==> src/rtl/csr_access_unit_if.sv <==
// Request/response and CSR bus signals of csr_access_unit, grouped as one interface.
// master: the access unit's view; slave: the execute stage plus CSR slave side.
interface csr_access_unit_if #(
  parameter int ADDR_W = 12,
  parameter int DATA_W = 32
);
  logic              req_valid;
  logic              req_ready;
  logic [2:0]        req_funct3;
  logic [ADDR_W-1:0] req_addr;
  logic [DATA_W-1:0] req_src;
  logic [4:0]        req_zimm;
  logic              req_rs1_zero;

  logic              rsp_valid;
  logic [DATA_W-1:0] rsp_rdata;
  logic              rsp_illegal;

  logic [ADDR_W-1:0] csr_addr;
  logic              csr_re;
  logic              csr_we;
  logic [DATA_W-1:0] csr_wdata;
  logic [DATA_W-1:0] csr_rdata;
  logic              csr_ack;

  modport master (
    input  req_valid, req_funct3, req_addr, req_src, req_zimm, req_rs1_zero,
    input  csr_rdata, csr_ack,
    output req_ready, rsp_valid, rsp_rdata, rsp_illegal,
    output csr_addr, csr_re, csr_we, csr_wdata
  );

  modport slave (
    output req_valid, req_funct3, req_addr, req_src, req_zimm, req_rs1_zero,
    output csr_rdata, csr_ack,
    input  req_ready, rsp_valid, rsp_rdata, rsp_illegal,
    input  csr_addr, csr_re, csr_we, csr_wdata
  );
endinterface

==> src/rtl/csr_access_unit.sv <==
// Zicsr access unit: reads a CSR, optionally writes the modified value, returns the old value.
// Optional macro CSR_TIMEOUT_EN bounds each bus phase to TIMEOUT_CYCLES cycles.
module csr_access_unit #(
  parameter int ADDR_W         = 12,
  parameter int DATA_W         = 32,
  parameter int TIMEOUT_CYCLES = 15
) (
  input  logic                clk,
  input  logic                rst,
  csr_access_unit_if.master   bus
);

  typedef enum logic [1:0] {
    IDLE  = 2'd0,
    READ  = 2'd1,
    WRITE = 2'd2,
    RESP  = 2'd3
  } state_t;

  state_t            state, state_next;
  logic [1:0]        op_q;
  logic [ADDR_W-1:0] addr_q;
  logic [DATA_W-1:0] operand_q;
  logic              zero_q;
  logic              illegal_q;
  logic [DATA_W-1:0] rdata_q;
  logic [DATA_W-1:0] wdata_q;

  logic [DATA_W-1:0] new_val;
  logic              write_en;
  logic              read_only;
  logic              timeout;

  // RW always writes; RS/RC skip the write when the operand source is x0 / zimm 0.
  assign write_en  = (op_q == 2'b01) || !zero_q;
  assign read_only = (addr_q[ADDR_W-1 -: 2] == 2'b11);

  always_comb begin
    new_val = operand_q;
    case (op_q)
      2'b10:   new_val = bus.csr_rdata | operand_q;
      2'b11:   new_val = bus.csr_rdata & ~operand_q;
      default: new_val = operand_q;
    endcase
  end

`ifdef CSR_TIMEOUT_EN
  localparam int CNT_W = $clog2(TIMEOUT_CYCLES + 1);
  logic [CNT_W-1:0] wait_cnt;

  always_ff @(posedge clk or posedge rst) begin
    if (rst) begin
      wait_cnt <= '0;
    end else if (state_next != state) begin
      wait_cnt <= '0;
    end else if (state == READ || state == WRITE) begin
      wait_cnt <= wait_cnt + 1'b1;
    end
  end

  assign timeout = (state == READ || state == WRITE) && !bus.csr_ack &&
                   (wait_cnt == CNT_W'(TIMEOUT_CYCLES - 1));
`else
  assign timeout = 1'b0;
`endif

  always_ff @(posedge clk or posedge rst) begin
    if (rst) begin
      state <= IDLE;
    end else begin
      state <= state_next;
    end
  end

  always_comb begin
    state_next = state;
    case (state)
      IDLE: begin
        if (bus.req_valid) begin
          state_next = (bus.req_funct3[1:0] == 2'b00) ? RESP : READ;
        end
      end
      READ: begin
        if (bus.csr_ack) begin
          state_next = (write_en && !read_only) ? WRITE : RESP;
        end else if (timeout) begin
          state_next = RESP;
        end
      end
      WRITE: begin
        if (bus.csr_ack || timeout) begin
          state_next = RESP;
        end
      end
      RESP:    state_next = IDLE;
      default: state_next = IDLE;
    endcase
  end

  // Request fields are captured once in IDLE; the old value is captured on the read ack.
  always_ff @(posedge clk or posedge rst) begin
    if (rst) begin
      op_q      <= '0;
      addr_q    <= '0;
      operand_q <= '0;
      zero_q    <= 1'b0;
      illegal_q <= 1'b0;
      rdata_q   <= '0;
      wdata_q   <= '0;
    end else begin
      case (state)
        IDLE: begin
          if (bus.req_valid) begin
            op_q      <= bus.req_funct3[1:0];
            addr_q    <= bus.req_addr;
            operand_q <= bus.req_funct3[2] ? {{(DATA_W-5){1'b0}}, bus.req_zimm} : bus.req_src;
            zero_q    <= bus.req_funct3[2] ? (bus.req_zimm == 5'd0) : bus.req_rs1_zero;
            illegal_q <= (bus.req_funct3[1:0] == 2'b00);
            rdata_q   <= '0;
          end
        end
        READ: begin
          if (bus.csr_ack) begin
            illegal_q <= write_en && read_only;
            rdata_q   <= (write_en && read_only) ? '0 : bus.csr_rdata;
            wdata_q   <= new_val;
          end else if (timeout) begin
            illegal_q <= 1'b1;
            rdata_q   <= '0;
          end
        end
        WRITE: begin
          if (!bus.csr_ack && timeout) begin
            illegal_q <= 1'b1;
            rdata_q   <= '0;
          end
        end
        default: begin
        end
      endcase
    end
  end

  assign bus.req_ready   = (state == IDLE);
  assign bus.csr_re      = (state == READ);
  assign bus.csr_we      = (state == WRITE);
  assign bus.csr_addr    = addr_q;
  assign bus.csr_wdata   = wdata_q;
  assign bus.rsp_valid   = (state == RESP);
  assign bus.rsp_illegal = (state == RESP) && illegal_q;
  assign bus.rsp_rdata   = rdata_q;

endmodule

==> src/flat_wrapper.sv <==
// flat-port wrapper written by rule: the top's interface ports become plain ports
module csr_access_unit_flat 
#(
  parameter int ADDR_W         = 12,
  parameter int DATA_W         = 32,
  parameter int TIMEOUT_CYCLES = 15
)
  (clk, rst, bus_req_valid, bus_req_funct3, bus_req_addr, bus_req_src, bus_req_zimm, bus_req_rs1_zero, bus_csr_rdata, bus_csr_ack, bus_req_ready, bus_rsp_valid, bus_rsp_rdata, bus_rsp_illegal, bus_csr_addr, bus_csr_re, bus_csr_we, bus_csr_wdata);
  csr_access_unit_if #(.ADDR_W(ADDR_W), .DATA_W(DATA_W)) bus_i ();
  input  logic clk;
  input  logic rst;
  input wire logic [$bits(bus_i.req_valid)-1:0] bus_req_valid;
  input wire logic [$bits(bus_i.req_funct3)-1:0] bus_req_funct3;
  input wire logic [$bits(bus_i.req_addr)-1:0] bus_req_addr;
  input wire logic [$bits(bus_i.req_src)-1:0] bus_req_src;
  input wire logic [$bits(bus_i.req_zimm)-1:0] bus_req_zimm;
  input wire logic [$bits(bus_i.req_rs1_zero)-1:0] bus_req_rs1_zero;
  input wire logic [$bits(bus_i.csr_rdata)-1:0] bus_csr_rdata;
  input wire logic [$bits(bus_i.csr_ack)-1:0] bus_csr_ack;
  output wire logic [$bits(bus_i.req_ready)-1:0] bus_req_ready;
  output wire logic [$bits(bus_i.rsp_valid)-1:0] bus_rsp_valid;
  output wire logic [$bits(bus_i.rsp_rdata)-1:0] bus_rsp_rdata;
  output wire logic [$bits(bus_i.rsp_illegal)-1:0] bus_rsp_illegal;
  output wire logic [$bits(bus_i.csr_addr)-1:0] bus_csr_addr;
  output wire logic [$bits(bus_i.csr_re)-1:0] bus_csr_re;
  output wire logic [$bits(bus_i.csr_we)-1:0] bus_csr_we;
  output wire logic [$bits(bus_i.csr_wdata)-1:0] bus_csr_wdata;
  assign bus_i.req_valid = bus_req_valid;
  assign bus_i.req_funct3 = bus_req_funct3;
  assign bus_i.req_addr = bus_req_addr;
  assign bus_i.req_src = bus_req_src;
  assign bus_i.req_zimm = bus_req_zimm;
  assign bus_i.req_rs1_zero = bus_req_rs1_zero;
  assign bus_i.csr_rdata = bus_csr_rdata;
  assign bus_i.csr_ack = bus_csr_ack;
  assign bus_req_ready = bus_i.req_ready;
  assign bus_rsp_valid = bus_i.rsp_valid;
  assign bus_rsp_rdata = bus_i.rsp_rdata;
  assign bus_rsp_illegal = bus_i.rsp_illegal;
  assign bus_csr_addr = bus_i.csr_addr;
  assign bus_csr_re = bus_i.csr_re;
  assign bus_csr_we = bus_i.csr_we;
  assign bus_csr_wdata = bus_i.csr_wdata;
  csr_access_unit #(.ADDR_W(ADDR_W), .DATA_W(DATA_W), .TIMEOUT_CYCLES(TIMEOUT_CYCLES)) u_core (.clk(clk), .rst(rst), .bus(bus_i));
endmodule
==> config.mk <==
export PLATFORM = ihp-sg13g2
export DESIGN_NAME = csr_access_unit_flat
export DESIGN_NICKNAME = d
export VERILOG_FILES = /design/src/rtl/csr_access_unit_if.sv /design/src/rtl/csr_access_unit.sv /design/src/flat_wrapper.sv
export SDC_FILE = /design/constraint.sdc
export NUM_CORES = 1
export LEC_CHECK = 0
export ABC_AREA = 1
export BUFFER_PORTS_ARGS = -buffer_cell sg13g2_buf_2
export CORE_UTILIZATION = 40
export DETAILED_ROUTE_END_ITERATION = 16
export PLACE_DENSITY = 0.61
export SETUP_SLACK_MARGIN = 0.1
export SYNTH_ARGS = -nofsm -noshare
export SYNTH_HDL_FRONTEND = slang
export SYNTH_SLANG_ARGS = --single-unit
==> constraint.sdc <==
create_clock -name clk -period 7.8 [get_ports clk]
set_input_delay 1.56 -clock clk [delete_from_list [all_inputs] [get_ports clk]]
set_output_delay 1.56 -clock clk [all_outputs]
set_load 0.05 [all_outputs]
==> results of run 1 <==
worst paths after layout:
check / endpoint / cells after the start / slack, ns / start
max in group asynchronous: u_core.bus.csr_addr[3] / 6 / 5.33 / rst
worst min register to register: u_core.bus.rsp_rdata[3] / 2 / 0.29 / u_core.bus.rsp_rdata[3]
worst min-delay path: u_core.bus.rsp_rdata[3] / 2 / 0.29 / u_core.bus.rsp_rdata[3]
worst max register to register: u_core.bus.csr_wdata[23] / 8 / 6.27 / u_core.state[0]
min in group asynchronous: u_core.operand_q[18] / 2 / 1.53 / rst
worst max-delay path: u_core.bus.csr_wdata[23] / 9 / 5.27 / bus_csr_ack
synthesized netlist by cell type (all sizes together):
cell type	instances	area (um^2)
a21oi	74	677
a22oi	31	336
buf	40	577
dfrbpq	114	5580
inv	76	441
mux2	13	236
nand2	117	962
nand2b	3	27.2
nand3	30	272
nand4	1	10.9
nor2	76	559
nor2b	1	9.07
o21ai	34	308
worst max-delay path, cell delays in order:
cell,delay [ns]
buf_2,0.07
nand3_1,0.35
inv_8,0.07
buf_1,0.14
buf_1,0.14
buf_1,0.13
buf_1,0.16
nor2_1,0.06
a21oi_1,0.08
power by group through the flow:
stage / sequential [mW] / clock (mW) / combinational, mW
detailed placement: 1.29 / 0 / 0.962
global route: 1.31 / 0.889 / 1.04
finish: 1.28 / 0.848 / 0.957
global placement: 1.29 / 0 / 0.952
floorplan: 1.54 / 0 / 0.451
CTS: 1.29 / 0.854 / 0.968
state kept, by name (all words and copies together), names as in the netlist:
signal                count
u_core.op_q               2
u_core.operand_q         32
u_core.bus.csr_addr      12
u_core.bus.csr_wdata     32
u_core.state              2
u_core.bus.rsp_rdata     32
u_core.zero_q             1
u_core.illegal_q          1
placed cells by master (no fill, tap or decap), drive strengths merged, types with 13 or more instances in the layout:
cell / Yosys / layout
inv: 76 / 90
mux2: 13 / 13
o21ai: 34 / 34
a21oi: 74 / 74
nor2: 76 / 76
nand2: 117 / 117
buf: 40 / 289
a22oi: 31 / 31
dfrbpq: 114 / 114
nand3: 30 / 30
logic make-up (layout without fill, tap and decap cells):
group                  after synthesis  after routing  synth area share [%]
AO/OA/AOI/OAI                      139            139                  13.2
buffers and inverters              116            379                  10.2
flip-flops                         114            114                  55.8
multiplexers                        13             13                  2.36
AND/OR/NAND/NOR                    228            228                  18.4
final cells by class:
cell class	instances	area, um^2	area share, %
Sequential cell	114	5580	42.8
Multi-Input combinational cell	380	3400	26.0
Timing Repair Buffer	240	2050	15.7
Clock buffer	49	1500	11.5
Inverter	76	441	3.38
Clock inverter	14	76.2	0.584
metal layers:
layer   part of all wire [%]  vias up  routed length (um)
Metal5                     0        -                   0
Metal1                     -     2570                   -
Metal4                   1.4        0                 331
Metal3                    47       40               10900
Metal2                    52     2179               12200
==> impl_metrics.env, run 1 <==
export IMPL_holdWs_ns=0.289
export IMPL_yosys_warnings=1
export IMPL_start_kind="input port"
export IMPL_violations="max-fanout violations"
export IMPL_p_int_mw=2.08
export IMPL_p_comb_share_pct=31.0
export IMPL_required_ns=8.03
export IMPL_clock_latency_ns=0.38
export IMPL_worstPathMaxFanout=8
export IMPL_setup_ws_ns=5.27
export IMPL_hp_class="reg -> reg"
export IMPL_use_metal2_pct=20.2
export IMPL_cts_root_buffer_cell="buf_8"
export IMPL_cts_setup_buffers=0
export IMPL_dp_hpwl_um=18500
export IMPL_clk_path_buf_depth=3
export IMPL_grtUsagemetal4_pct=0
export IMPL_clkPwrFrac_pct=27.4
export IMPL_hold_buffers=0
export IMPL_vias=4789
export IMPL_synth_distinct_cells=22
export IMPL_grt_max_degree=17
export IMPL_ys_seq_area_share_pct=55.8
export IMPL_cts_tree="done"
export IMPL_final_cells=873
export IMPL_finalSetupViolations=0
export IMPL_syn_area_mm2=0.0100
export IMPL_taps=0
export IMPL_fin_crit_ns=2.53
export IMPL_syn_instance_count=610
export IMPL_drtPass1Iterations=4
export IMPL_final_util_pct=53.5
export IMPL_metal3_usage_pct=14.2
export IMPL_cp_end_kind="register"
export IMPL_finalHoldViolCount=0
export IMPL_fin_setup_tns_ns=0
export IMPL_cts_resized=0
export IMPL_avgViaCountPerCell=5.49
export IMPL_first_global_vias=5216
export IMPL_fillers=1427
export IMPL_drc=0
export IMPL_clk_pin_slew_ns=0.02
export IMPL_coreArea_mm2=0.0244
export IMPL_syn_to_final_growth_pct=30.5
export IMPL_top_usage_layer="Metal2"
export IMPL_io_pins=170
export IMPL_grt_usage_pct=8.48
export IMPL_ant_nets=0
export IMPL_p_leak_nw=793
export IMPL_fin_nets=950
export IMPL_finalPower_mw=3.09
export IMPL_totalWireLength_um=23400
export IMPL_worst_slew_pin_slew_ns=0.405
export IMPL_syn_nets=699
export IMPL_ys_ff_latch=114
export IMPL_grt_setup_unrepaired="no"
export IMPL_htreeDepth=5
export IMPL_rows=41
export IMPL_portBuffers=169
export IMPL_grt_overflow_total=0
export IMPL_fin_skew_ns=0.0201
export IMPL_synth_area_per_cell_um2=16.4
export IMPL_p_sw_mw=1.01
export IMPL_start_util_pct=41.0
export IMPL_die_area_mm2=0.0373
export IMPL_drive_above_1_share_pct=29.2
export IMPL_slew_headroom_pct=83.9
export IMPL_cap_violations=0
export IMPL_wl_per_cell_um=26.8
export IMPL_finalInstanceArea_mm2=0.0131
export IMPL_cts_sinks=114
export IMPL_max_freq_mhz=396
export IMPL_cts_buffers=49
export IMPL_placed_cells=810
export IMPL_vdd_drop_max_mv=2.25
export IMPL_drt_iter0_drc=265
export IMPL_status="complete, but fails checks"
export IMPL_pwr_share_seq_pct=41.6
export IMPL_antennaDiodeCount=0
export IMPL_crit_type="in -> reg"
export IMPL_grt_antenna_before_repair=0
export IMPL_grt_pass1_wl_um=35600
export IMPL_dp_slack_ns=4.90
export IMPL_place_congestion=0.576
export IMPL_die_w_um=193
export IMPL_swShare_pct=32.6
export IMPL_pwr_density_cell_mw_per_mm2=237
export IMPL_drv_fanout=1
export IMPL_period_share_pct=32.4
export IMPL_dpl_cell_area_mm2=0.0115
export IMPL_crit_arrival_ns=2.76
export IMPL_die_h_um=193
export IMPL_drv_slew=0
(Power assumes the default switching activity.)
==> inputs of run 2 (changes only) <==
clock period = 2.6 ns   (was 7.8 ns; I/O delays follow)
==> impl_metrics.env, run 2 (synthesis gave the netlist of run 1 again) <==
export IMPL_grt_antenna_before_repair=0
export IMPL_pwr_density_cell_mw_per_mm2=709
export IMPL_dp_slack_ns=0.854
export IMPL_totalWireLength_um=23500
export IMPL_die_area_mm2=0.0373
export IMPL_htreeDepth=5
export IMPL_start_util_pct=41.0
export IMPL_taps=0
export IMPL_grt_pass1_wl_um=35700
export IMPL_die_h_um=193
export IMPL_drv_slew=0
export IMPL_r2r_start="u_core.state[0]"
export IMPL_required_ns=2.83
export IMPL_cts_buffers=49
export IMPL_place_congestion=0.576
export IMPL_fin_crit_ns=1.57
export IMPL_whs_path_depth=2
export IMPL_cts_root_buffer_cell="buf_8"
export IMPL_grt_setup_unrepaired="no"
export IMPL_fin_nets=952
export IMPL_finalPower_mw=9.26
export IMPL_drv_fanout=1
export IMPL_violations="max-fanout violations"
export IMPL_clock_latency_ns=0.37
export IMPL_drt_iter0_drc=173
export IMPL_fin_setup_tns_ns=0
export IMPL_crit_arrival_ns=1.81
export IMPL_crit_type="reg -> reg"
export IMPL_layout_commonest_cell="buf_2"
export IMPL_wl_per_cell_um=26.9
export IMPL_rows=41
export IMPL_worstHoldEndpoint="u_core.bus.rsp_rdata[6]"
export IMPL_clk_pin_slew_ns=0.02
export IMPL_period_share_pct=60.5
export IMPL_syn_to_final_growth_pct=30.7
export IMPL_hold_start="u_core.bus.rsp_rdata[6]"
export IMPL_cp_slowest_cell="dfrbpq_1"
export IMPL_drc=0
export IMPL_cp_end_kind="register"
export IMPL_worst_slew_pin_slew_ns=0.251
export IMPL_fin_skew_ns=0.00849
export IMPL_slew_headroom_pct=90.0
export IMPL_final_cell_mix="buf_2 (169), dfrbpq_1 (114), inv_1 (86), nand2_1 (86), nor2_1 (74)"
export IMPL_r2r_slack_ns=1.03
export IMPL_io_pins=170
export IMPL_p_leak_nw=796
export IMPL_clk_path_buf_depth=3
export IMPL_finalSetupViolations=0
export IMPL_ant_nets=0
export IMPL_dp_hpwl_um=18500
export IMPL_r2r_cells=9
export IMPL_cts_resized=0
export IMPL_status="complete, but fails checks"
export IMPL_cts_sinks=114
export IMPL_vias=4798
export IMPL_hp_class="reg -> reg"
export IMPL_cp_cell_sequence="nor2_2, nand2_2, inv_8, buf_1, buf_1, buf_1, buf_1, nand3_1, o21ai_1"
export IMPL_final_cells=875
export IMPL_grt_overflow_total=0
export IMPL_coreArea_mm2=0.0244
export IMPL_drtPass1Iterations=4
export IMPL_grt_usage_pct=8.54
export IMPL_setup_ws_ns=1.03
export IMPL_worstPathMaxFanout=8
export IMPL_crit_path_frequent_cell="buf_1"
export IMPL_antennaDiodeCount=0
export IMPL_placed_cells=812
export IMPL_avgViaCountPerCell=5.48
export IMPL_portBuffers=169
export IMPL_grt_max_degree=17
export IMPL_first_global_vias=5246
export IMPL_cap_violations=0
export IMPL_hold_buffers=0
export IMPL_cts_tree="done"
export IMPL_cts_setup_buffers=0
export IMPL_max_freq_mhz=636
export IMPL_start_kind="register"
export IMPL_vdd_drop_max_mv=14.4
export IMPL_reg2reg_to="u_core.operand_q[13]"
export IMPL_drive_above_1_share_pct=29.3
export IMPL_finalHoldViolCount=0
export IMPL_die_w_um=193
export IMPL_critPathMaxStageDelay_ns=0.22
-- run 2: cell types whose count changed in the layout (fill, tap and decap cells not counted) --
cell | before | now
buf_1 | 71 | 73
inv_1 | 87 | 86
inv_2 | 1 | 2
-- run 2: cell type report --
cell class              count  area, um^2
repair buffers            242        2060
clock inverters            14        76.2
inverters                  76         443
multi-input cells         380        3400
flip-flops and latches    114        5580
clock buffers              49        1500
fillers                  1396       11300
-- run 2: how the worst max path moves through the flow --
stage	cells past startpoint	end	slack [ns]	from
after floorplan	1	u_core.bus.csr_addr[0]	0.87	rst
after global routing	9	u_core.operand_q[14]	0.86	u_core.state[0]
after global placement	9	u_core.operand_q[14]	0.87	bus_req_valid
final	9	u_core.operand_q[13]	1.03	u_core.state[0]
after CTS	9	u_core.operand_q[13]	1.03	u_core.state[0]
after detailed placement	9	u_core.operand_q[13]	0.85	bus_req_valid
-- run 2: routing by layer --
layer | vias to the layer above | wire (um) | GRT usage [%]
Metal5 | - | 0 | 0
Metal4 | 0 | 188 | 0
Metal3 | 42 | 11200 | 14.5
Metal2 | 2168 | 12100 | 20.1
Metal1 | 2588 | - | -
-- run 2: through the flow --
step	cell area (um^2)	hold WS [ns]	utilization [%]
CTS	13100	0.293	53.6
floorplan	10000	0.270	-
global route	13100	0.299	53.6
finish	13100	0.290	53.6
detailed placement	11500	0.287	47.1
global placement	11500	0.285	47.1
-- run 2: critical path: cells and delay by family (launching register included) --
family / cells / cell delay [ns]
buffers and inverters: 5 / 0.74
AND/OR/NAND/NOR: 3 / 0.42
flip-flops: 1 / 0.22
AO/OA/AOI/OAI: 1 / 0.05
-- run 2: power breakdown --
part	switching, mW	total, mW	internal, mW
registers	0.339	3.85	3.51
logic	1.97	2.86	0.896
clock network	0.709	2.55	1.84
total	3.02	9.26	6.24
==> inputs of run 3 (changes only) <==
PLACE_DENSITY = 0.64   (was 0.61)
clock period = 1.3 ns   (was 2.6 ns; I/O delays follow)
==> impl_metrics.env, run 3 (synthesis gave the netlist of run 1 again) <==
export IMPL_drt_iter0_drc=242
export IMPL_drtPass1Iterations=4
export IMPL_finalSetupViolations=0
export IMPL_cts_buffers=49
export IMPL_worst_slew_pin_slew_ns=0.237
export IMPL_finalHoldViolCount=0
export IMPL_dp_hpwl_um=19200
export IMPL_coreArea_mm2=0.0244
export IMPL_taps=0
export IMPL_slew_headroom_pct=90.5
export IMPL_io_pins=170
export IMPL_violations="max-fanout violations"
export IMPL_avgViaCountPerCell=5.59
export IMPL_pwr_density_cell_mw_per_mm2=1410
export IMPL_grt_pass1_wl_um=37000
export IMPL_cp_end_kind="output pin"
export IMPL_die_w_um=193
export IMPL_period_share_pct=89.8
export IMPL_fin_setup_tns_ns=0
export IMPL_crit_type="reg -> out"
export IMPL_hold_buffers=0
export IMPL_status="complete, but fails checks"
export IMPL_clock_latency_ns=0.37
export IMPL_wl_metal4_um=460
export IMPL_final_cell_mix="buf_2 (187), dfrbpq_1 (112), inv_1 (86)"
export IMPL_drv_fanout=1
export IMPL_grt_antenna_before_repair=0
export IMPL_clk_pin_slew_ns=0.02
export IMPL_vdd_drop_max_mv=12.3
export IMPL_start_util_pct=41.0
export IMPL_max_freq_mhz=856
export IMPL_top_layer="Metal4"
export IMPL_cts_sinks=114
export IMPL_required_ns=1.04
export IMPL_die_h_um=193
export IMPL_p_leak_nw=779
export IMPL_wl_per_cell_um=27.6
export IMPL_place_congestion=0.565
export IMPL_fin_nets=971
export IMPL_metal2_length_um=12900
export IMPL_antennaDiodeCount=0
export IMPL_layout_commonest_cell="buf_2"
export IMPL_worstPathMaxFanout=6
export IMPL_wl_metal3_um=11300
export IMPL_grt_overflow_total=0
export IMPL_die_area_mm2=0.0373
export IMPL_totalWireLength_um=24700
export IMPL_ant_nets=0
export IMPL_grt_usage_pct=8.88
export IMPL_crit_arrival_ns=0.91
export IMPL_first_global_vias=5354
export IMPL_cts_root_buffer_cell="buf_8"
export IMPL_holdWs_ns=0.0621
export IMPL_fin_crit_ns=1.17
export IMPL_hp_class="in -> reg"
export IMPL_grt_setup_unrepaired="yes"
export IMPL_drc=0
export IMPL_htreeDepth=5
export IMPL_portBuffers=169
export IMPL_cts_tree="done"
export IMPL_clk_path_buf_depth=3
export IMPL_fin_skew_ns=0.0178
export IMPL_vias=5000
export IMPL_syn_to_final_growth_pct=34.7
export IMPL_grt_max_degree=17
export IMPL_drv_slew=0
export IMPL_rows=41
export IMPL_cap_violations=0
export IMPL_start_kind="register"
export IMPL_drive_above_1_share_pct=33.0
-- run 3: final timing paths --
check	from	end	slack, ns	cells past startpoint
max	u_core.state[0]	bus_csr_re	0.13	3
min	bus_req_src[9]	u_core.operand_q[9]	0.06	3
max reg2reg	u_core.state[0]	u_core.bus.rsp_rdata[25]	0.19	8
min reg2reg	u_core.bus.rsp_rdata[6]	u_core.bus.rsp_rdata[6]	0.29	2
max in group asynchronous	rst	u_core.bus.csr_wdata[9]	0.74	4
min in group asynchronous	rst	u_core.operand_q[16]	0.15	2
-- run 3: metal layers --
metal	global-route usage (%)	vias to the layer above
Metal5	0	-
Metal4	0.203	0
Metal3	14.5	82
Metal2	21.5	2288
Metal1	-	2630
-- run 3: report_power, final --
part	internal, mW	switching, mW
clock network	3.67	1.45
registers	7.03	0.690
logic	2.12	4.07
-- run 3: final cells by class --
class                           instances  area, um^2
Clock buffer                           49        1500
Timing Repair Buffer                  261        2450
Multi-Input combinational cell        380        3410
Inverter                               76         446
Fill cell                            1384       10900
Clock inverter                         14        76.2
Sequential cell                       114        5590
-- run 3: timing repair --
action                                  in CTS  in global routing
resized for setup                            6                 19
endpoints found under the setup margin      14                 58
setup buffers                                0                  7
pin swaps                                    0                  4
gates cloned                                 0                  0
-- run 3: critical path, cell delays in order (launching register included) --
cell	delay, ns
dfrbpq_2	0.22
inv_1	0.05
nor2_1	0.10
buf_4	0.16
-- run 3: through the flow --
| step | setup slack, ns | cell area (um^2) | utilization [%] | power [mW] | cells |
|---|---|---|---|---|---|
| after global placement | 0.0707 | 11700 | 48.0 | 13.6 | 823 |
| final | 0.132 | 13500 | 55.2 | 19.0 | 894 |
| after detailed placement | -0.0304 | 11700 | 48.0 | 13.8 | 824 |
| after global routing | 0.0285 | 13500 | 55.2 | 19.9 | 894 |
| after CTS | 0.101 | 13300 | 54.6 | 19.0 | 887 |
| after floorplan | 0.235 | 10000 | - | 11.9 | 610 |
